The PDK used here is IHP SG13G2 with a modified .lib file: the timing, capacitance and power values were changed, while the .lef, .gds and wire RC files are unchanged. All results below are for the modified .lib, and differ from what the original PDK gives.

===== src/rtl/pipeline_hazard_controller.sv =====
`default_nettype none
// ============================================================================
// Module   : pipeline_hazard_controller
// Purpose  : Stall/flush sequencer for a 5-stage MIPS pipeline. Resolves
//            memory waits, M-stage jump redirects, fixed-latency divides and
//            load-use hazards. Drives the pipeline register enables/clears.
// Revision : 1.0  initial release
// ============================================================================
module pipeline_hazard_controller #(
  parameter int WIDTH_5     = 5,
  parameter int DIV_CYCLES  = 32,
  parameter int MEM_TIMEOUT = 15
) (
  input  logic               clk,
  input  logic               rst_n,
  input  logic [WIDTH_5-1:0] Rs_D,
  input  logic [WIDTH_5-1:0] Rt_D,
  input  logic               MemtoReg_E,
  input  logic [WIDTH_5-1:0] WriteReg_E,
  input  logic               div_start_E,
  input  logic               J_M,
  input  logic               Jr_M,
  input  logic               MemtoReg_M,
  input  logic               MemWrite_M,
  input  logic               mem_ready,
  output logic               EN_F,
  output logic               EN_D,
  output logic               CLR_D,
  output logic               EN_E,
  output logic               CLR_E,
  output logic               EN_M,
  output logic               CLR_M,
  output logic               EN_W,
  output logic               CLR_W,
  output logic               div_go,
  output logic               div_busy,
  output logic               mem_timeout
);

  localparam int CNT_W  = $clog2(DIV_CYCLES) + 1;
  localparam int WAIT_W = $clog2(MEM_TIMEOUT + 1);
  localparam logic [CNT_W-1:0]  DIV_LOAD = CNT_W'(DIV_CYCLES - 1);
  localparam logic [WAIT_W-1:0] WAIT_MAX = WAIT_W'(MEM_TIMEOUT);

  typedef enum logic [0:0] {
    RUN      = 1'b0,
    DIV_WAIT = 1'b1
  } state_t;

  state_t             state, state_next;
  logic [CNT_W-1:0]   div_cnt, div_cnt_next;
  logic [WAIT_W-1:0]  wait_cnt;
  logic               timeout_flag;

  logic mem_wait;
  logic redirect;
  logic load_use;

  // Un-gated control values; reset masking is applied at the ports.
  logic en_f, en_d, clr_d, en_e, clr_e, en_m, clr_m, en_w, clr_w, go;

  assign mem_wait = (MemtoReg_M | MemWrite_M) & ~mem_ready;
  assign redirect = J_M | Jr_M;
  assign load_use = MemtoReg_E & (WriteReg_E != '0) &
                    ((WriteReg_E == Rs_D) | (WriteReg_E == Rt_D));

  // State and divide counter; both freeze while memory is stalling.
  always_ff @(posedge clk or negedge rst_n) begin
    if (!rst_n) begin
      state   <= RUN;
      div_cnt <= '0;
    end else begin
      state   <= state_next;
      div_cnt <= div_cnt_next;
    end
  end

  // Consecutive memory-wait counter (saturating) and sticky timeout flag.
  always_ff @(posedge clk or negedge rst_n) begin
    if (!rst_n) begin
      wait_cnt     <= '0;
      timeout_flag <= 1'b0;
    end else begin
      if (mem_wait) begin
        if (wait_cnt != WAIT_MAX) begin
          wait_cnt <= wait_cnt + WAIT_W'(1);
        end
      end else begin
        wait_cnt <= '0;
      end
      if (wait_cnt == WAIT_MAX) begin
        timeout_flag <= 1'b1;
      end
    end
  end

  // Priority resolution: mem_wait > redirect > divide wait > divide start > load-use.
  always_comb begin
    state_next   = state;
    div_cnt_next = div_cnt;
    en_f  = 1'b1;
    en_d  = 1'b1;
    en_e  = 1'b1;
    en_m  = 1'b1;
    en_w  = 1'b1;
    clr_d = 1'b0;
    clr_e = 1'b0;
    clr_m = 1'b0;
    clr_w = 1'b0;
    go    = 1'b0;

    if (mem_wait) begin
      // Everything up to M holds; W takes a bubble so the access is not retired.
      en_f  = 1'b0;
      en_d  = 1'b0;
      en_e  = 1'b0;
      en_m  = 1'b0;
      clr_w = 1'b1;
    end else if (redirect) begin
      // Squash the three younger instructions; any divide in flight is younger.
      clr_d = 1'b1;
      clr_e = 1'b1;
      clr_m = 1'b1;
      if (state == DIV_WAIT) begin
        state_next   = RUN;
        div_cnt_next = '0;
      end
    end else if (state == DIV_WAIT) begin
      if (div_cnt != '0) begin
        en_f  = 1'b0;
        en_d  = 1'b0;
        en_e  = 1'b0;
        clr_m = 1'b1;
        div_cnt_next = div_cnt - CNT_W'(1);
      end else begin
        // Release cycle: defaults, and a still-high div_start_E is ignored.
        state_next = RUN;
      end
    end else if (div_start_E) begin
      // Divide stall also covers any concurrent load-use hazard.
      go    = 1'b1;
      en_f  = 1'b0;
      en_d  = 1'b0;
      en_e  = 1'b0;
      clr_m = 1'b1;
      div_cnt_next = DIV_LOAD;
      state_next   = DIV_WAIT;
    end else if (load_use) begin
      en_f  = 1'b0;
      en_d  = 1'b0;
      clr_e = 1'b1;
    end
  end

  // All control outputs are forced low while reset is asserted.
  assign EN_F        = rst_n & en_f;
  assign EN_D        = rst_n & en_d;
  assign CLR_D       = rst_n & clr_d;
  assign EN_E        = rst_n & en_e;
  assign CLR_E       = rst_n & clr_e;
  assign EN_M        = rst_n & en_m;
  assign CLR_M       = rst_n & clr_m;
  assign EN_W        = rst_n & en_w;
  assign CLR_W       = rst_n & clr_w;
  assign div_go      = rst_n & go;
  assign div_busy    = rst_n & (state == DIV_WAIT);
  assign mem_timeout = timeout_flag;

endmodule
`default_nettype wire


===== config.mk =====
export PLATFORM = ihp-sg13g2
export DESIGN_NAME = pipeline_hazard_controller
export DESIGN_NICKNAME = d
export VERILOG_FILES = /design/src/rtl/pipeline_hazard_controller.sv
export SDC_FILE = /design/constraint.sdc
export NUM_CORES = 1
export LEC_CHECK = 0
export BUFFER_PORTS_ARGS = -buffer_cell sg13g2_buf_2
export CAP_MARGIN = 20
export CORE_AREA = 24 24 87 90
export DETAILED_ROUTE_END_ITERATION = 6
export DIE_AREA = 0 0 111 114
export LIB_FILES = /design/modified/sg13g2_stdcell_typ_1p20V_25C.lib
export PLACE_DENSITY = 0.71
export REMOVE_ABC_BUFFERS = 1
export SYNTH_ARGS = -nofsm -noshare
export SYNTH_HDL_FRONTEND = slang
export SYNTH_SLANG_ARGS = --single-unit

===== constraint.sdc =====
create_clock -name clk -period 1.38 [get_ports clk]
set_clock_uncertainty 0.15 [all_clocks]
set_input_delay 0.414 -clock clk [delete_from_list [all_inputs] [get_ports clk]]
set_output_delay 0.414 -clock clk [all_outputs]
set_load 0.01 [all_outputs]

===== ihp-sg13g2_excerpts/config.mk =====
# From ihp-sg13g2/config.mk (excerpt)
# A value set with ?= is a default, which the design's own settings replace.
export DONT_USE_CELLS += \
sg13g2_lgcp_1 \
sg13g2_sighold \
sg13g2_slgcp_1 \
sg13g2_dfrbp_2
export CORE_MARGIN ?= 17.5
export PLACE_DENSITY ?= 0.65
export MIN_ROUTING_LAYER    ?= Metal2
export MAX_ROUTING_LAYER    ?= Metal5

===== ihp-sg13g2_excerpts/tech.lef =====
# From ihp-sg13g2/lef/sg13g2_tech.lef (excerpt)
LAYER Metal2
  TYPE ROUTING ;
  DIRECTION VERTICAL ;
  PITCH 0.48 ;
  WIDTH 0.20 ;
END Metal2
LAYER Metal3
  TYPE ROUTING ;
  DIRECTION HORIZONTAL ;
  PITCH 0.42 ;
  WIDTH 0.20 ;
END Metal3
LAYER Metal4
  TYPE ROUTING ;
  DIRECTION VERTICAL ;
  PITCH 0.48 ;
  WIDTH 0.20 ;
END Metal4
LAYER Metal5
  TYPE ROUTING ;
  DIRECTION HORIZONTAL ;
  PITCH 0.42 ;
  WIDTH 0.20 ;
END Metal5
# From ihp-sg13g2/lef/sg13g2_stdcell.lef (excerpt)
SITE CoreSite
  CLASS CORE ;
  SIZE 0.48 BY 3.78 ;
END CoreSite

===== ihp-sg13g2_excerpts/setRC.tcl =====
# From ihp-sg13g2/setRC.tcl (excerpt)
# kohm/um and pF/um, for estimates until the routed wires are extracted.
set_layer_rc -layer Metal2 -resistance 2.53519E-03 -capacitance 1.69121E-04
set_layer_rc -layer Metal3 -resistance 1.54329E-03 -capacitance 1.82832E-04
set_layer_rc -layer Metal4 -resistance 6.31424E-04 -capacitance 1.66454E-04
set_layer_rc -layer Metal5 -resistance 6.84051E-04 -capacitance 8.57431E-05
set_wire_rc -signal -resistance 2.07259E-03 -capacitance 1.73072E-04
set_wire_rc -clock -resistance 2.48603E-03 -capacitance 1.44812E-04

===== ihp-sg13g2_excerpts/modified/cells.lib =====
/* Modified .lib (not the original IHP SG13G2 values) */
/* An excerpt, not the whole library; the values are the modified ones that the flow read. Cells:
   for some kinds of gate, the type with the most instances after synthesis (run 1). Some cells of
   the worst setup path after synthesis (run 1) are included. Delay tables are given for some arcs
   of that path, cut to the rows and columns near its slews and loads. Of an arc's conditions, only
   those that set its delay on the path are kept. The other tables are samples, cut to their first
   index points. Everything else is left out. */
/* /design/modified/sg13g2_stdcell_typ_1p20V_25C.lib (modified) */
library (sg13g2_stdcell_typ_1p20V_25C) {
  delay_model : table_lookup;
  capacitive_load_unit (1,pf);
  leakage_power_unit : "1pW";
  time_unit : "1ns";
  voltage_unit : "1V";
  input_threshold_pct_fall : 50;
  input_threshold_pct_rise : 50;
  nom_voltage : 1.2;
  output_threshold_pct_fall : 50;
  output_threshold_pct_rise : 50;
  slew_lower_threshold_pct_fall : 20;
  slew_lower_threshold_pct_rise : 20;
  slew_upper_threshold_pct_fall : 80;
  slew_upper_threshold_pct_rise : 80;
  power_lut_template (POWER_7x7ds1) {
    variable_1 : input_transition_time;
    variable_2 : total_output_net_capacitance;
  }
  lu_table_template (TIMING_DELAY_7x7ds1) {
    variable_1 : input_net_transition;
    variable_2 : total_output_net_capacitance;
  }
  power_lut_template (passive_POWER_7x1ds1) {
    variable_1 : input_transition_time;
  }
  cell (sg13g2_a21oi_1) {
    area : 9.072;
    cell_leakage_power : 153.399;
    pin (Y) {
      direction : "output";
      function : "!((A1*A2)+B1)";
      internal_power () {
        related_pin : "B1";
        rise_power (POWER_7x7ds1) {
          index_1 ("0.0186, 0.0966");
          index_2 ("0.001, 0.0234");
          values ( \
            "0.00163154, 0.00195706", \
            "0.00158829, 0.00177601" \
          );
        }
      }
    }
    pin (A1) {
      direction : "input";
      capacitance : 0.00370712;
    }
    pin (A2) {
      direction : "input";
      capacitance : 0.00375087;
    }
    pin (B1) {
      direction : "input";
      capacitance : 0.0035403;
    }
  }
  cell (sg13g2_a22oi_1) {
    area : 10.8486;
    pin (Y) {
      direction : "output";
      function : "!((A1*A2)+(B1*B2))";
      timing () {
        related_pin : "A1";
        timing_sense : negative_unate;
        timing_type : combinational;
        when : "(A2 * B1)";
        cell_fall (TIMING_DELAY_7x7ds1) {
          index_1 ("0.0186, 0.0966");
          index_2 ("0.001, 0.0234, 0.039");
          values ( \
            "0.0244688, 0.0768185, 0.112118", \
            "0.0418474, 0.09994, 0.135468" \
          );
        }
      }
    }
    pin (A1) {
      direction : "input";
      capacitance : 0.00381744;
    }
    pin (A2) {
      direction : "input";
      capacitance : 0.0038077;
    }
    pin (B1) {
      direction : "input";
      capacitance : 0.00373658;
    }
    pin (B2) {
      direction : "input";
      capacitance : 0.00370893;
    }
  }
  cell (sg13g2_and2_1) {
    area : 9.072;
    cell_leakage_power : 246.322;
    pin (X) {
      direction : "output";
      function : "(A*B)";
      timing () {
        related_pin : "A";
        timing_sense : positive_unate;
        timing_type : combinational;
        cell_rise (TIMING_DELAY_7x7ds1) {
          index_1 ("0.0186, 0.0966");
          index_2 ("0.001, 0.0234");
          values ( \
            "0.0477342, 0.097259", \
            "0.0709108, 0.121136" \
          );
        }
      }
    }
    pin (A) {
      direction : "input";
      capacitance : 0.0030765;
    }
    pin (B) {
      direction : "input";
      capacitance : 0.00306871;
    }
  }
  cell (sg13g2_buf_1) {
    area : 7.2576;
    cell_leakage_power : 140.103;
    pin (X) {
      direction : "output";
      function : "A";
      timing () {
        related_pin : "A";
        timing_sense : positive_unate;
        timing_type : combinational;
        cell_fall (TIMING_DELAY_7x7ds1) {
          index_1 ("0.0186, 0.0966");
          index_2 ("0.001, 0.0234");
          values ( \
            "0.0411047, 0.084155", \
            "0.0666754, 0.110866" \
          );
        }
      }
    }
    pin (A) {
      direction : "input";
      capacitance : 0.00239919;
    }
  }
  cell (sg13g2_dfrbpq_1) {
    area : 48.9888;
    cell_leakage_power : 653.46;
    pin (Q) {
      direction : "output";
      function : "IQ";
      timing () {
        related_pin : "CLK";
        timing_sense : non_unate;
        timing_type : rising_edge;
        cell_rise (TIMING_DELAY_7x7ds1) {
          index_1 ("0.0186, 0.0966, 0.174");
          index_2 ("0.001, 0.0234");
          values ( \
            "0.12036, 0.170598", \
            "0.14929, 0.199971", \
            "0.169055, 0.219643" \
          );
        }
      }
    }
    pin (CLK) {
      direction : "input";
      capacitance : 0.0025758;
      internal_power () {
        rise_power (passive_POWER_7x1ds1) {
          index_1 ("0.0186, 0.0966");
          values ( \
            "0.0108259, 0.0104473" \
          );
        }
      }
    }
    pin (D) {
      direction : "input";
      capacitance : 0.00132025;
    }
    pin (RESET_B) {
      direction : "input";
      capacitance : 0.00473059;
    }
    ff (IQ,IQN) {
      clear : "RESET_B'";
      clocked_on : "CLK";
      next_state : "D";
    }
  }
  cell (sg13g2_inv_1) {
    area : 5.4432;
    cell_leakage_power : 100.805;
    pin (Y) {
      direction : "output";
      function : "!(A)";
      timing () {
        related_pin : "A";
        timing_sense : negative_unate;
        timing_type : combinational;
        cell_rise (TIMING_DELAY_7x7ds1) {
          index_1 ("0.0186, 0.0966, 0.174");
          index_2 ("0.001, 0.0234");
          values ( \
            "0.0154235, 0.0636727", \
            "0.0298751, 0.0955342", \
            "0.0370945, 0.120773" \
          );
        }
      }
    }
    pin (A) {
      direction : "input";
      capacitance : 0.00358431;
    }
  }
  cell (sg13g2_mux2_1) {
    area : 18.144;
    cell_leakage_power : 367.045;
    pin (X) {
      direction : "output";
      function : "(!S*A0)+(S*A1)";
      timing () {
        related_pin : "A0";
        timing_sense : positive_unate;
        timing_type : combinational;
        cell_rise (TIMING_DELAY_7x7ds1) {
          index_1 ("0.0186, 0.0966");
          index_2 ("0.001, 0.0234, 0.039");
          values ( \
            "0.0443246, 0.0839456, 0.10885", \
            "0.0642493, 0.104057, 0.129016" \
          );
        }
      }
    }
    pin (A0) {
      direction : "input";
      capacitance : 0.00319763;
    }
    pin (A1) {
      direction : "input";
      capacitance : 0.0033173;
    }
    pin (S) {
      direction : "input";
      capacitance : 0.00580786;
    }
  }
  cell (sg13g2_nand2_1) {
    area : 7.2576;
    cell_leakage_power : 134.868;
    pin (Y) {
      direction : "output";
      function : "!(A*B)";
      timing () {
        related_pin : "A";
        timing_sense : negative_unate;
        timing_type : combinational;
        cell_rise (TIMING_DELAY_7x7ds1) {
          index_1 ("0.0186, 0.0966, 0.174");
          index_2 ("0.001, 0.0234, 0.039");
          values ( \
            "0.0233995, 0.0894661, 0.133999", \
            "0.0450168, 0.133398, 0.17952", \
            "0.0558047, 0.168207, 0.219837" \
          );
        }
      }
    }
    pin (A) {
      direction : "input";
      capacitance : 0.00271277;
    }
    pin (B) {
      direction : "input";
      capacitance : 0.00279943;
    }
  }
  cell (sg13g2_nor2_1) {
    area : 7.2576;
    cell_leakage_power : 92.8743;
    pin (Y) {
      direction : "output";
      function : "!(A+B)";
    }
    pin (A) {
      direction : "input";
      capacitance : 0.00328393;
    }
    pin (B) {
      direction : "input";
      capacitance : 0.00315258;
    }
  }
  cell (sg13g2_nor3_1) {
    area : 9.072;
    pin (Y) {
      direction : "output";
      function : "!(A+B+C)";
      timing () {
        related_pin : "A";
        timing_sense : negative_unate;
        timing_type : combinational;
        cell_rise (TIMING_DELAY_7x7ds1) {
          index_1 ("0.0186, 0.0966");
          index_2 ("0.001, 0.0234, 0.039");
          values ( \
            "0.0606456, 0.217726, 0.325592", \
            "0.0808486, 0.239357, 0.347562" \
          );
        }
      }
    }
    pin (A) {
      direction : "input";
      capacitance : 0.00325186;
    }
    pin (B) {
      direction : "input";
      capacitance : 0.00326404;
    }
    pin (C) {
      direction : "input";
      capacitance : 0.00313066;
    }
  }
  cell (sg13g2_o21ai_1) {
    area : 9.072;
    cell_leakage_power : 140.57;
    pin (Y) {
      direction : "output";
      function : "!((A1+A2)*B1)";
      timing () {
        related_pin : "A1";
        timing_sense : negative_unate;
        timing_type : combinational;
        cell_rise (TIMING_DELAY_7x7ds1) {
          index_1 ("0.0186, 0.0966, 0.174");
          index_2 ("0.001, 0.0234");
          values ( \
            "0.0481259, 0.161011", \
            "0.0686508, 0.184343", \
            "0.0819965, 0.204311" \
          );
        }
      }
    }
    pin (A1) {
      direction : "input";
      capacitance : 0.00387728;
    }
    pin (A2) {
      direction : "input";
      capacitance : 0.00384169;
    }
    pin (B1) {
      direction : "input";
      capacitance : 0.00369107;
    }
  }
  cell (sg13g2_or2_1) {
    area : 9.072;
    cell_leakage_power : 232.088;
    pin (X) {
      direction : "output";
      function : "(A+B)";
      timing () {
        related_pin : "A";
        timing_sense : positive_unate;
        timing_type : combinational;
        cell_rise (TIMING_DELAY_7x7ds1) {
          index_1 ("0.0186, 0.0966, 0.174");
          index_2 ("0.001, 0.0234");
          values ( \
            "0.0377657, 0.0819685", \
            "0.0626654, 0.107219", \
            "0.078723, 0.123859" \
          );
        }
      }
    }
    pin (A) {
      direction : "input";
      capacitance : 0.00259219;
    }
    pin (B) {
      direction : "input";
      capacitance : 0.00241198;
    }
  }
  cell (sg13g2_xor2_1) {
    area : 14.5152;
    cell_leakage_power : 234.718;
    pin (X) {
      direction : "output";
      function : "(A^B)";
      timing () {
        related_pin : "A";
        timing_sense : positive_unate;
        timing_type : combinational;
        when : "!B";
        cell_fall (TIMING_DELAY_7x7ds1) {
          index_1 ("0.0186, 0.0966");
          index_2 ("0.001, 0.0234");
          values ( \
            "0.0850272, 0.144714", \
            "0.113085, 0.173755" \
          );
        }
      }
      internal_power () {
        related_pin : "B";
        rise_power (POWER_7x7ds1) {
          index_1 ("0.0186, 0.0966, 0.174");
          index_2 ("0.001, 0.0234, 0.039");
          values ( \
            "0.00682783, 0.00642551, 0.00621752", \
            "0.00615823, 0.00610489, 0.00597051", \
            "0.00600868, 0.00602903, 0.0059304" \
          );
        }
      }
    }
    pin (A) {
      direction : "input";
      capacitance : 0.00758376;
    }
    pin (B) {
      direction : "input";
      capacitance : 0.00677901;
    }
  }
}

Results with the modified .lib:
### Word-level counts from Yosys, hierarchy flattened

Cells that the tools add are included.

* bits in registers: 12
* bits in latches: 0
* memory bits (writable): 0
* bits in read-only memories: 0
* input port bits: 24
* output and inout port bits: 12
* logic and storage cells: 69
* memories: 0

* $add $sub $neg: 2
* multipliers: 0
* div/mod/pow operators: 0
* magnitude comparators: 0
* eq/ne operators: 7
* shifts and indexed selects: 0
* muxes and demuxes: 35
* bitwise gates (word level): 17
* reductions and logical operators: 4

Operators with widths (count)
* 6-bit 2-to-1 mux: 5
* 1-bit 2-to-1 mux: 28
* 1-bit AND: 12
* 5-bit == test: 2
* 4-bit 2-to-1 mux: 2
* 6-bit nonzero test: 1
* 6-bit by 1-bit subtractor with 6-bit output (second input constant): 1
* 5-bit nonzero test: 1
* 4-bit by 1-bit adder with 4-bit output (second input constant): 1
* 4-bit == test (second input constant): 1
* 4-bit != test (second input constant): 1
* 4-bit AND reduction: 1
* 3-bit by 1-bit != test with 1-bit output (second input constant): 1
* 1-bit bitwise OR: 3
* 2-bit by 1-bit != test with 1-bit output (second input constant): 1
* 2-bit != test (second input constant): 1
* 1-bit NOT: 2
* 2-bit nonzero test: 1

### Depth between registers and ports, before layout

Gate-level depths: netlist (run 1).

* word-level depth: 9
* gate-level depth with buffers: 6
* mapped depth without buffers: 5

### Worst setup path before layout (run 1)

OpenSTA, ideal clock, no wires.

* path kind: input -> output
* start: input port WriteReg_E[3]
* end: output port EN_F
* arrival: 831 ps
* slack: -15 ps
* stages on the path: 6
* buffers on the path: 1
* cells stage by stage: xor2_1 nor3_1 a22oi_1 o21ai_1 a21oi_1 buf_1

* word-level cells in the longest chain between the ends: 9
* elaborated cells between the ends (all ways): 12
* those cells by class: eq/ne (2); mux (5); bitwise (4); reduce/logical (1)

RTL lines
* start: declaration: RTL line 19 `input logic [WIDTH_5-1:0] WriteReg_E,`
* 5-bit == test / 5-bit nonzero test (equally long branches): RTL line 65, 64
* 1-bit bitwise OR / 1-bit AND (equally long branches): RTL line 65, 64
* 1-bit AND *: RTL line 64 `assign load_use = MemtoReg_E & (WriteReg_E != '0) &`
* 1-bit 2-to-1 mux * (5 in a row)
* 1-bit AND *
* end: declaration: RTL line 26 `output logic EN_F,`

Every way passes the cells marked *; elsewhere a longest branch is shown, timed or not.

### Final worst setup path (run 1)

* start: input port WriteReg_E[2]
* end: output port EN_F

* word-level cells in the longest chain between the ends: 9
* elaborated cells between the ends (all ways): 12
* those cells by class: eq/ne (2); mux (5); bitwise (4); reduce/logical (1)

RTL lines
* 5-bit == test / 5-bit nonzero test (equally long branches): RTL line 65, 64
* 1-bit bitwise OR / 1-bit AND (equally long branches): RTL line 65, 64
* 1-bit AND *: RTL line 64
* 1-bit 2-to-1 mux *: RTL line 148 `end else if (load_use) begin`
* 1-bit 2-to-1 mux *: RTL line 139 `end else if (div_start_E) begin`
* 1-bit 2-to-1 mux *: RTL line 128 `end else if (state == DIV_WAIT) begin`
* 1-bit 2-to-1 mux *: RTL line 119 `end else if (redirect) begin`
* 1-bit 2-to-1 mux *: RTL line 112 `if (mem_wait) begin`
* 1-bit AND *: RTL line 156 `assign EN_F = rst_n & en_f;`

Marks and branches as above.

### Cells and area after synthesis (run 1), for the excerpt's cell types

Cells by type
* a21oi_1: count 16, area 145.2 sq um
* dfrbpq_1: count 12, area 587.9 sq um
* o21ai_1: count 12, area 108.9 sq um
* xor2_1: count 10, area 145.2 sq um
* nor2_1: count 9, area 65.3 sq um
* inv_1: count 6, area 32.7 sq um
* nor3_1: count 5, area 45.4 sq um
* or2_1: count 5, area 45.4 sq um
* nand2_1: count 5, area 36.3 sq um
* buf_1: count 4, area 29.0 sq um
* and2_1: count 3, area 27.2 sq um
* a22oi_1: count 2, area 21.7 sq um
* mux2_1: count 1, area 18.1 sq um
* types not in the excerpt (14): count 19, area 221.4 sq um
* total: count 109, area 1529.5 sq um

### Cell delays on the worst setup path before layout (run 1)

OpenSTA, ideal clock, no wires.

* path kind: input -> output
* input arrival: 0.4140 ns

Arcs
* xor2_1: timing arc A to X, edge in and out fall to fall, input slew 0.0000 ns, fanout 1, load 0.0033 pF, cell delay 0.0844 ns, arrival at the output 0.4984 ns
* nor3_1: timing arc A to Y, edge in and out fall to rise, input slew 0.0372 ns, fanout 1, load 0.0038 pF, cell delay 0.0851 ns, arrival at the output 0.5835 ns
* a22oi_1: timing arc A1 to Y, edge in and out rise to fall, input slew 0.0705 ns, fanout 2, load 0.0070 pF, cell delay 0.0510 ns, arrival at the output 0.6345 ns
* o21ai_1: timing arc A1 to Y, edge in and out fall to rise, input slew 0.0404 ns, fanout 1, load 0.0038 pF, cell delay 0.0681 ns, arrival at the output 0.7026 ns
* a21oi_1: timing arc A2 to Y, edge in and out rise to fall, input slew 0.0556 ns, fanout 2, load 0.0124 pF, cell delay 0.0591 ns, arrival at the output 0.7617 ns
* buf_1: timing arc A to X, edge in and out fall to fall, input slew 0.0514 ns, fanout 1, load 0.0100 pF, cell delay 0.0694 ns, arrival at the output 0.8311 ns

* arrival: 0.8311 ns
* required time: 0.8160 ns
* slack: -0.0151 ns

Results with the modified .lib:
==> results of run 1 <==
-- path summary, 6_finish.rpt --
path	startpoint	to	slack [ps]	cells past startpoint
max in group asynchronous	rst_n	div_cnt[1]	550	3
max reg2reg	div_cnt[3]	div_cnt[3]	420	6
min reg2reg	div_cnt[2]	div_cnt[2]	80	2
min in group asynchronous	rst_n	mem_timeout	490	3
max	WriteReg_E[2]	EN_F	-140	7
min	div_cnt[2]	div_cnt[2]	80	2
-- state kept, by name, indices dropped and copies added, names as in the netlist --
name	cells
div_cnt	6
wait_cnt	4
mem_timeout	1
state	1
-- timing repair --
action	CTS	global route
setup buffers	3	5
pin swaps	6	8
setup endpoints to repair	8	8
resized for setup	11	6
-- worst max-delay path, cell delays in order --
cell and delay, ps:
buf_16 50, buf_1 40, or4_1 140, o21ai_1 110, o21ai_1 60, a21oi_1 70
buf_2 80
-- logic make-up (layout without fill, tap and decap cells) --
kind of cell | after synthesis | count (layout) | share of synthesized area [%]
buffers and inverters | 11 | 72 | 4.63
AND/OR/NAND/NOR | 42 | 42 | 25.5
XOR/XNOR | 10 | 10 | 9.49
multiplexers | 1 | 1 | 1.19
AO/OA/AOI/OAI | 33 | 33 | 20.8
flip-flops | 12 | 12 | 38.4
-- per-layer routing --
layer	vias up	global-route usage, %
Metal1	510	-
Metal2	460	11.2
Metal3	20	8.44
Metal4	0	0
Metal5	-	0
-- cells in the final DEF, fill, tap and decap left out, drive strengths merged --
cell type | netlist | layout
xor2 | 10 | 10
nand2b | 1 | 1
nand3b | 1 | 1
inv | 6 | 6
o21ai | 12 | 12
nand2 | 6 | 6
nor2b | 2 | 2
a221oi | 1 | 1
a22oi | 2 | 2
buf | 5 | 66
mux2 | 1 | 1
nor3 | 6 | 6
a21oi | 17 | 17
nor4 | 1 | 1
or2 | 5 | 5
nand3 | 3 | 3
and2 | 3 | 3
a21o | 1 | 1
nand4 | 1 | 1
nor2 | 10 | 10
dfrbpq | 12 | 12
or4 | 3 | 3
-- layout make-up --
cell class	count	area, um2
repair buffers	63	668
flip-flops and latches	12	588
clock buffers	3	27.2
fillers	214	1580
multi-input cells	86	904
inverters	6	32.7
-- power groups by stage --
stage	clock network [mW]	registers [mW]	logic, mW
6_report	0.119	0.577	0.274
5_1_grt	0.142	0.583	0.302
4_1_cts	0.126	0.575	0.247
3_5_place_dp	0	0.581	0.221
3_3_place_gp	0	0.578	0.212
2_1_floorplan	0	0.572	0.125
==> reports/qor.csv, run 1 <==
stage,metric,value,unit
timing,Final Worst Setup Slack,-138,ps
worst_setup_path,WP data arrival,950,ps
drt,WL Metal3,2170,um
synth,"count leader, synth",a21oi_1,
drt,Routed Metal2 length,2010,um
placement,Port Buffer Count,35,
synth,register area share after synthesis,38.4,%
synth,synth cell count leaders,"16 x a21oi_1, 12 x dfrbpq_1, 12 x o21ai_1, 10 x xor2_1, 9 x nor2_1",
clocking,CTS H-Tree Depth,1,
worst_setup_path,CP startpoint kind,input pin,
floorplan,row count,16,
placement,placed instance count,159,
drt,Metal4 Wirelength,93,um
flow_run,max-cap violations,0,
finish,Util after Layout,58.3,%
floorplan,Core Area,0.00380,mm2
synth,library cells used by synthesis,27,
synth,synth top area cells,"dfrbpq_1 38%, a21oi_1 9.5%, xor2_1 9.5%, o21ai_1 7.1%, nor2_1 4.3%",
clocking,clk slew on worst S/H paths,50,ps
power,Sw Ratio,26.4,%
global_routing,largest net degree at the start of global routing,9,
global_routing,global-route wire length before repair,6600,um
drt,Post-route DRC,0,
worst_hold_path,Hold Path Class,reg2reg,
global_routing,grt total ovfl,0,
floorplan,Tapcell Cnt,0,
drt,Post-Route WL,4270,um
synth,Post-Syn Area,0.00153,mm2
power,Leak Pwr,161,nW
floorplan,Initial Util,40.2,%
clocking,CTS Hold Bufs,0,
global_routing,vias in the first global route,1026,
clocking,Sink Count,12,
placement,Post-Place Worst Slack,-168,ps
timing,setup_tns,-605,ps
power,net load switching power,256,uW
synth,Gate Count Post-Synth,109,
clocking,CTS Buf Count,3,
worst_setup_path,CP required,820,ps
synth,largest area contributor in the netlist,dfrbpq_1,
floorplan,die width,111,um
power,total power,971,uW
synth,Synth Area per Inst,14.0,um2
power,Gate power share,28.3,%
synth,Syn. warnings,1,
drt,Final ANT Viol Nets,0,
floorplan,IO Pins,36,
drt,first-iteration detailed-routing DRC count,95,
timing,count of pins over their slew limit,0,
floorplan,Die H,114,um
drt,routed len/inst,25.1,um
timing,Final period util,110,%
placement,Placer Congestion,0.562,
timing,final hold viol count,0,
worst_setup_path,critical path peak fanout,3,
floorplan,die area,0.0127,mm2
status,status,"finished, violations left",
timing,Fmax,659,MHz
synth,"flops & latches, synth",12,
drt,DR top layer,Metal4,
timing,headroom to the max-slew limit,93.5,%
drt,number of vias per cell,5.82,
power,clock share of power,12.3,%
finish,ANT cells,0,
clocking,CTS tree,done,
drt,first-pass iteration count of the detailed router,4,
power,Internal,714,uW
placement,Post-DP Area,0.00195,mm2
finish,"non-filler cells, final",170,
worst_setup_path,Crit Path Class,in2out,
worst_setup_path,crit path capture type,output port,
timing,endpoints failing setup,7,
finish,nets,196,
finish,Area Growth Syn to Fin,45.1,%
finish,"Design Area, Final",0.00222,mm2
synth,ys flop type,dfrbpq_1,
global_routing,total global-route track usage,4.82,%
power,Sequential Power Share,59.4,%
timing,hold slack final,77.9,ps
global_routing,initial antenna violation count,0,
clocking,Max Buffers Root-to-Sink,2,
timing,RSZ-0062 raised after global routing,yes,
drt,Vias,990,
timing,post-layout minimum cycle time,1520,ps
power,maximum vdd ir drop,0.00216,V
synth,top cell type's share of synthesized area,38.4,%
timing,max-fanout violation count,0,
power,pwr/cell area,437,mW/mm2
status,violated checks,negative setup slack,
timing,Worst-Margin Slew,164,ps
clocking,Clock Tree Root,buf_2,
clocking,worst-skew pair later-pin latency,130,ps
placement,HPWL Detailed,3360,um
finish,layout cell share with drive strength beyond 1,29.4,%
No activity file was read; power rests on OpenSTA's default activity.
==> run 2, diff against run 1 <==
- ABC_AREA: not set -> 1
- PLACE_DENSITY: 0.71 -> 0.73
Results with the modified .lib:
==> reports/qor.csv, run 2 <==
stage,metric,value,unit,change
finish,Fillers,200,,was 214
drt,Final ANT Viol Nets,0,,unchanged
worst_setup_path,Crit Path Class,in2out,,unchanged
worst_setup_path,r2r startpoint,div_cnt[1],,was div_cnt[3]
clocking,worst-skew pair later-pin latency,130,ps,about the same
timing,Final period util,109,%,was 110%
worst_setup_path,CP required,820,ps,about the same
floorplan,Die H,114,um,unchanged
global_routing,total global-route track usage,4.89,%,was 4.82%
clocking,CTS H-Tree Depth,1,,unchanged
drt,Post-route DRC,0,,unchanged
drt,first-pass iteration count of the detailed router,4,,unchanged
power,Gate power share,32.4,%,was 28.3%
timing,RSZ-0062 raised after global routing,yes,,unchanged
floorplan,die area,0.0127,mm2,unchanged
finish,layout cell share with drive strength beyond 1,32.7,%,was 29.4%
power,Sequential Power Share,55.7,%,was 59.4%
power,Sw Ratio,25.8,%,was 26.4%
finish,Multi-input gate area,907,um2,was 904 um2
synth,Post-Syn Area,0.00160,mm2,was 0.00153 mm2
finish,number of flip-flops in the largest register,6,,unchanged
timing,setup_tns,-334,ps,was -605 ps
power,total power,998,uW,was 971 uW
drt,number of vias per cell,5.31,,was 5.82
power,net load switching power,258,uW,was 256 uW
clocking,CTS Buf Count,3,,unchanged
clocking,Clock Tree Root,buf_2,,unchanged
finish,Area Growth Syn to Fin,55.8,%,was 45.1%
status,status,"finished, violations left",,unchanged
finish,nets,234,,was 196
floorplan,Tapcell Cnt,0,,unchanged
clocking,CTS tree,done,,unchanged
global_routing,largest net degree at the start of global routing,9,,unchanged
synth,"count leader, synth",inv_1,,was a21oi_1
global_routing,vias in the first global route,1084,,was 1026
global_routing,global-route wire length before repair,6880,um,was 6600 um
worst_setup_path,critical path peak fanout,2,,was 3
status,violated checks,negative setup slack,,unchanged
timing,max-fanout violation count,0,,unchanged
worst_setup_path,CP startpoint,Rt_D[3],,was WriteReg_E[2]
clocking,CTS Hold Bufs,0,,unchanged
worst_setup_path,CP startpoint kind,input pin,,unchanged
power,pwr/cell area,399,mW/mm2,was 437 mW/mm2
finish,Largest regs,"div_cnt: 6 flops, wait_cnt: 4 flops",,unchanged
finish,"most common cell after layout, fill and taps aside",buf_1,,was buf_2
drt,Vias,1105,,was 990
clocking,Max Buffers Root-to-Sink,2,,unchanged
worst_setup_path,crit path capture type,output port,,unchanged
timing,Worst-Margin Slew,160,ps,was 164 ps
synth,largest area contributor in the netlist,dfrbpq_1,,unchanged
synth,Syn. warnings,1,,unchanged
drt,routed len/inst,22.1,um,was 25.1 um
placement,Placer Congestion,0.583,,was 0.562
worst_setup_path,"Critical Path, Cell by Cell",buf_2 -> xor2_1 -> nor3_2 -> a22oi_1 -> nor2b_2 -> a21oi_1 -> inv_1 -> buf_2,,was buf_16 -> buf_1 -> or4_1 -> o21ai_1 -> o21ai_1 -> a21oi_1 -> buf_2
clocking,clk slew on worst S/H paths,50,ps,about the same
worst_setup_path,Slowest cell on crit path,xor2_1,,was or4_1
timing,Final Worst Setup Slack,-122,ps,was -138 ps
synth,synth top area cells,"dfrbpq_1 37%, nor2_1 11%, inv_1 10%, a21oi_1 9.6%, nor2b_1 5.1%",,"was dfrbpq_1 38%, a21oi_1 9.5%, xor2_1 9.5%, o21ai_1 7.1%, nor2_1 4.3%"
floorplan,Core Area,0.00380,mm2,unchanged
synth,synth cell count leaders,"30 x inv_1, 25 x nor2_1, 17 x a21oi_1, 12 x dfrbpq_1",,"was 16 x a21oi_1, 12 x dfrbpq_1, 12 x o21ai_1, 10 x xor2_1, 9 x nor2_1"
synth,library cells used by synthesis,22,,was 27
floorplan,die width,111,um,unchanged
timing,Fmax,666,MHz,was 659 MHz
drt,first-iteration detailed-routing DRC count,156,,was 95
power,Internal,740,uW,was 714 uW
drt,Post-Route WL,4590,um,was 4270 um
worst_setup_path,WP data arrival,940,ps,was 950 ps
global_routing,grt total ovfl,0,,unchanged
flow_run,max-cap violations,0,,unchanged
worst_setup_path,Crit path largest cell delay,110,ps,was 140 ps
floorplan,Initial Util,42.2,%,was 40.2%
finish,ANT cells,0,,unchanged
floorplan,IO Pins,36,,unchanged
synth,ys flop type,dfrbpq_1,,unchanged
power,clock share of power,11.9,%,was 12.3%
global_routing,initial antenna violation count,0,,unchanged
timing,final hold viol count,0,,unchanged
synth,register area share after synthesis,36.7,%,was 38.4%
synth,Gate Count Post-Synth,134,,was 109
finish,Biggest register,div_cnt,,unchanged
clocking,Sink Count,12,,unchanged
worst_setup_path,critical path's most frequent cell,buf_2,,was o21ai_1
power,maximum vdd ir drop,0.00208,V,was 0.00216 V
timing,headroom to the max-slew limit,93.6,%,was 93.5%
placement,Port Buffer Count,35,,unchanged
finish,Sequential Area,591,um2,was 588 um2
worst_hold_path,hold path start,wait_cnt[0],,was div_cnt[2]
floorplan,row count,16,,unchanged
timing,count of pins over their slew limit,0,,unchanged
placement,HPWL Detailed,3400,um,was 3360 um
synth,top cell type's share of synthesized area,36.7,%,was 38.4%
power,Leak Pwr,141,nW,was 161 nW
finish,most frequent cells in the layout,"34 x buf_1, 32 x buf_2, 26 x inv_1",,"was 34 x buf_2, 26 x buf_1, 16 x a21oi_1"
synth,Synth Area per Inst,12.0,um2,was 14.0 um2
timing,endpoints failing setup,5,,was 7
worst_hold_path,Hold Path Class,reg2reg,,unchanged
synth,"flops & latches, synth",12,,unchanged
timing,post-layout minimum cycle time,1500,ps,was 1520 ps
run 2: cell types whose count changed in the layout (fill, tap and decap cells not counted), sizes merged, moves of 2 or more:
cell   previous run  this run
buf              66        76
a21oi            17        19
nor2             10        26
and2              3         1
o21ai            12         3
nor3              6        10
inv               6        30
xnor2             0         2
nor2b             2        10
or2               5         0
or4               3         0
xor2             10         5
run 2: layer usage:
metal	track usage, %	vias to the layer above	wire length, um
Metal5	0	-	0
Metal4	0.154	0	312
Metal3	7.53	45	2110
Metal2	12.6	483	2160
Metal1	-	577	-
run 2: final timing paths:
path,endpoint,slack (ps),depth (start not counted)
max in group asynchronous,mem_timeout,460,3
hold / removal,wait_cnt[0],60,1
setup / recovery,CLR_E,-120,8
setup reg to reg,div_cnt[5],150,16
min in group asynchronous,div_cnt[0],440,2
hold reg to reg,wait_cnt[0],60,1
run 2: power groups by stage:
stage / Combinational [mW] / Sequential, mW / Clock, mW
after floorplan: 0.136 / 0.557 / 0
after global placement: 0.221 / 0.562 / 0
after detailed placement: 0.232 / 0.565 / 0
after CTS: 0.274 / 0.558 / 0.117
after global routing: 0.359 / 0.561 / 0.133
final: 0.323 / 0.556 / 0.119
run 2: repair_timing:
action / CTS / global route
pin swaps: 10 / 15
endpoints found under the setup margin: 7 / 10
resized for setup: 12 / 25
setup buffers: 14 / 7
run 2: logic make-up (layout without fill, tap and decap cells):
logic type | after synthesis | after routing | share of synthesized area [%]
AO/OA/AOI/OAI | 25 | 25 | 15.4
XOR/XNOR | 7 | 7 | 6.34
buffers and inverters | 32 | 106 | 11.1
flip-flops | 12 | 12 | 36.7
AND/OR/NAND/NOR | 58 | 58 | 30.5
run 2: per-stage QoR:
stage / cells / area (um2) / setup WS [ps] / hold slack [ps] / utilization (%)
detailed placement: 187 / 2050 / -107 / 53.4 / 54.0
floorplan: 132 / 1590 / -71.1 / 42.7 / -
global placement: 187 / 2050 / -83.5 / 50.3 / 54.0
finish: 208 / 2500 / -122 / 63.5 / 65.7
global route: 208 / 2500 / -154 / 77.1 / 65.7
CTS: 204 / 2270 / -94.8 / 64.1 / 59.7
run 2: layout make-up:
type | count | share of cell area (%)
clock buffer | 3 | 1.09
inverter | 30 | 6.83
multi-input combinational | 90 | 36.3
sequential | 12 | 23.7
timing repair buffer | 73 | 32.1
run 2: critical path, delay by kind of cell:
kind	cells	cell delay, ps
xor gates and xnor gates	1	110
AOI/OAI and AO/OA	2	110
and+or+nand+nor	2	150
buffers and inverters	3	140
==> run 3, diff against run 2 <==
- PLACE_DENSITY: 0.73 -> not set
- PLACE_DENSITY_LB_ADDON: not set -> 0.3
Results with the modified .lib:
==> reports/qor.csv, run 3 (same netlist as run 2, synthesis figures left out) <==
stage,metric,value,unit,change
status,status,"finished, violations left",,unchanged
status,violated checks,negative setup slack,,unchanged
finish,number of flip-flops in the largest register,6,,unchanged
power,Internal,716,uW,was 740 uW
clocking,Sink Count,12,,unchanged
placement,placed instance count,185,,was 187
worst_setup_path,R2R cell count,8,,was 16
flow_run,max-cap violations,0,,unchanged
global_routing,largest net degree at the start of global routing,9,,unchanged
clocking,worst-skew pair later-pin latency,130,ps,about the same
worst_setup_path,crit path capture type,output port,,unchanged
clocking,clk slew on worst S/H paths,50,ps,about the same
floorplan,Initial Util,42.2,%,unchanged
power,clock share of power,12.8,%,was 11.9%
floorplan,Tapcell Cnt,0,,unchanged
finish,Biggest register,div_cnt,,unchanged
timing,count of pins over their slew limit,0,,unchanged
floorplan,die area,0.0127,mm2,unchanged
timing,endpoints failing setup,4,,was 5
worst_hold_path,Hold Path Class,reg2reg,,unchanged
worst_hold_path,Hold Path Stages,1,,unchanged
drt,Post-route DRC,0,,unchanged
global_routing,total global-route track usage,4.75,%,was 4.89%
drt,Routed Metal2 length,2240,um,was 2160 um
finish,"Design Area, Final",0.00234,mm2,was 0.00250 mm2
finish,"non-filler cells, final",194,,was 208
drt,Metal4 Wirelength,280,um,was 312 um
worst_setup_path,r2r startpoint,div_cnt[1],,unchanged
placement,Post-DP Area,0.00204,mm2,was 0.00205 mm2
power,Leak Pwr,148,nW,was 141 nW
clocking,CTS H-Tree Depth,1,,unchanged
worst_setup_path,CP startpoint kind,input pin,,unchanged
worst_setup_path,R2R Path End,div_cnt[4],,was div_cnt[5]
drt,routed len/inst,21.5,um,was 22.1 um
floorplan,die width,111,um,unchanged
power,net load switching power,246,uW,was 258 uW
clocking,CTS tree,done,,unchanged
worst_hold_path,hold path start,wait_cnt[0],,unchanged
global_routing,vias in the first global route,1065,,was 1084
drt,first-iteration detailed-routing DRC count,102,,was 156
global_routing,global-route wire length before repair,6620,um,was 6880 um
worst_setup_path,CP required,820,ps,about the same
floorplan,Die H,114,um,unchanged
worst_setup_path,WP data arrival,870,ps,was 940 ps
worst_setup_path,Crit Path Class,in2out,,unchanged
placement,Placer Congestion,0.518,,was 0.583
worst_setup_path,critical path peak fanout,2,,unchanged
drt,Final ANT Viol Nets,0,,unchanged
placement,Port Buffer Count,35,,unchanged
drt,Post-Route WL,4180,um,was 4590 um
timing,Final period util,104,%,was 109%
power,pwr/cell area,412,mW/mm2,was 399 mW/mm2
timing,post-layout minimum cycle time,1430,ps,was 1500 ps
worst_hold_path,Hold Path Sink,wait_cnt[0],,unchanged
floorplan,row count,16,,unchanged
clocking,Clock Tree Root,buf_2,,unchanged
clocking,Max Buffers Root-to-Sink,2,,unchanged
finish,Area Growth Syn to Fin,45.7,%,was 55.8%
finish,most frequent cells in the layout,"34 x buf_2, 27 x inv_1, 21 x buf_1",,"was 34 x buf_1, 32 x buf_2, 26 x inv_1"
clocking,CTS Buf Count,3,,unchanged
drt,Vias,990,,was 1105
floorplan,Core Area,0.00380,mm2,unchanged
power,maximum vdd ir drop,0.00397,V,was 0.00208 V
power,Sw Ratio,25.6,%,was 25.8%
power,Sequential Power Share,57.7,%,was 55.7%
timing,Fmax,699,MHz,was 666 MHz
timing,Final Worst Setup Slack,-51.0,ps,was -122 ps
finish,nets,220,,was 234
finish,"most common cell after layout, fill and taps aside",buf_2,,was buf_1
drt,number of vias per cell,5.10,,was 5.31
worst_setup_path,r2r setup slk,390,ps,was 150 ps
drt,WL Metal3,1660,um,was 2110 um
global_routing,initial antenna violation count,0,,unchanged
drt,first-pass iteration count of the detailed router,4,,unchanged
finish,ANT cells,0,,unchanged
timing,Worst-Margin Slew,174,ps,was 160 ps
finish,Largest regs,"div_cnt: 6 flops, wait_cnt: 4 flops",,unchanged
timing,headroom to the max-slew limit,93.0,%,was 93.6%
finish,layout cell share with drive strength beyond 1,34.0,%,was 32.7%
global_routing,grt total ovfl,0,,unchanged
floorplan,IO Pins,36,,unchanged
clocking,CTS Hold Bufs,0,,unchanged
timing,final hold viol count,0,,unchanged
power,Gate power share,29.5,%,was 32.4%
timing,max-fanout violation count,0,,unchanged
timing,RSZ-0062 raised after global routing,yes,,unchanged
placement,HPWL Detailed,3200,um,was 3400 um
==> run 3: critical path, stage by stage <==
cell and delay, ps:
buf_8 40, xor2_1 110, nor3_2 80, a22oi_1 50, nor2b_2 50, a21oi_1 30, inv_1 30, buf_2 60
==> run 3: worst max path at each step <==
stage	startpoint	endpoint	slack, ps
floorplan	MemWrite_M	CLR_M	-70
global placement	WriteReg_E[3]	CLR_E	-80
detailed placement	WriteReg_E[2]	CLR_E	-100
CTS	Rt_D[0]	CLR_E	-80
global route	WriteReg_E[4]	CLR_E	-100
finish	Rt_D[4]	CLR_E	-50
==> run 3: what timing repair did <==
item                                    4_1_cts  5_1_grt
pin swaps                                    12        5
setup buffers                                 7        0
resized for setup                            20       11
endpoints found under the setup margin        7        8
gates cloned                                  0        0
==> run 3: power by group through the flow <==
| stage | combinational, mW | sequential (mW) | clock, mW |
|---|---|---|---|
| 3_5_place_dp | 0.227 | 0.564 | 0 |
| 5_1_grt | 0.320 | 0.559 | 0.143 |
| 6_report | 0.284 | 0.555 | 0.123 |
| 2_1_floorplan | 0.136 | 0.557 | 0 |
| 4_1_cts | 0.269 | 0.554 | 0.122 |
| 3_3_place_gp | 0.219 | 0.563 | 0 |
==> run 3: area by class of cell <==
| type | count | area (um2) |
|---|---|---|
| fill | 215 | 1470 |
| multi-input combinational | 90 | 905 |
| timing repair buffer | 59 | 642 |
| sequential | 12 | 593 |
| inverter | 30 | 169 |
| clock buffer | 3 | 27.2 |
==> run 3: routing by layer <==
layer   vias up  GRT usage (%)  share of wire, %
Metal5        -              0                 0
Metal4        0          0.309               6.7
Metal3       26           6.65                40
Metal2      414           13.0                53
Metal1      550              -                 -
==> run 3: per-stage QoR <==
stage	total power, mW	hold slack [ps]	setup TNS, ps	setup slack [ps]	util (%)
global placement	0.782	48.9	-302	-81.5	53.6
finish	0.963	67.7	-150	-51.0	61.5
floorplan	0.693	42.7	-242	-71.1	-
CTS	0.945	67.6	-213	-76.2	59.2
detailed placement	0.791	53.2	-374	-98.9	53.6
global route	1.02	79.7	-343	-95.1	61.5
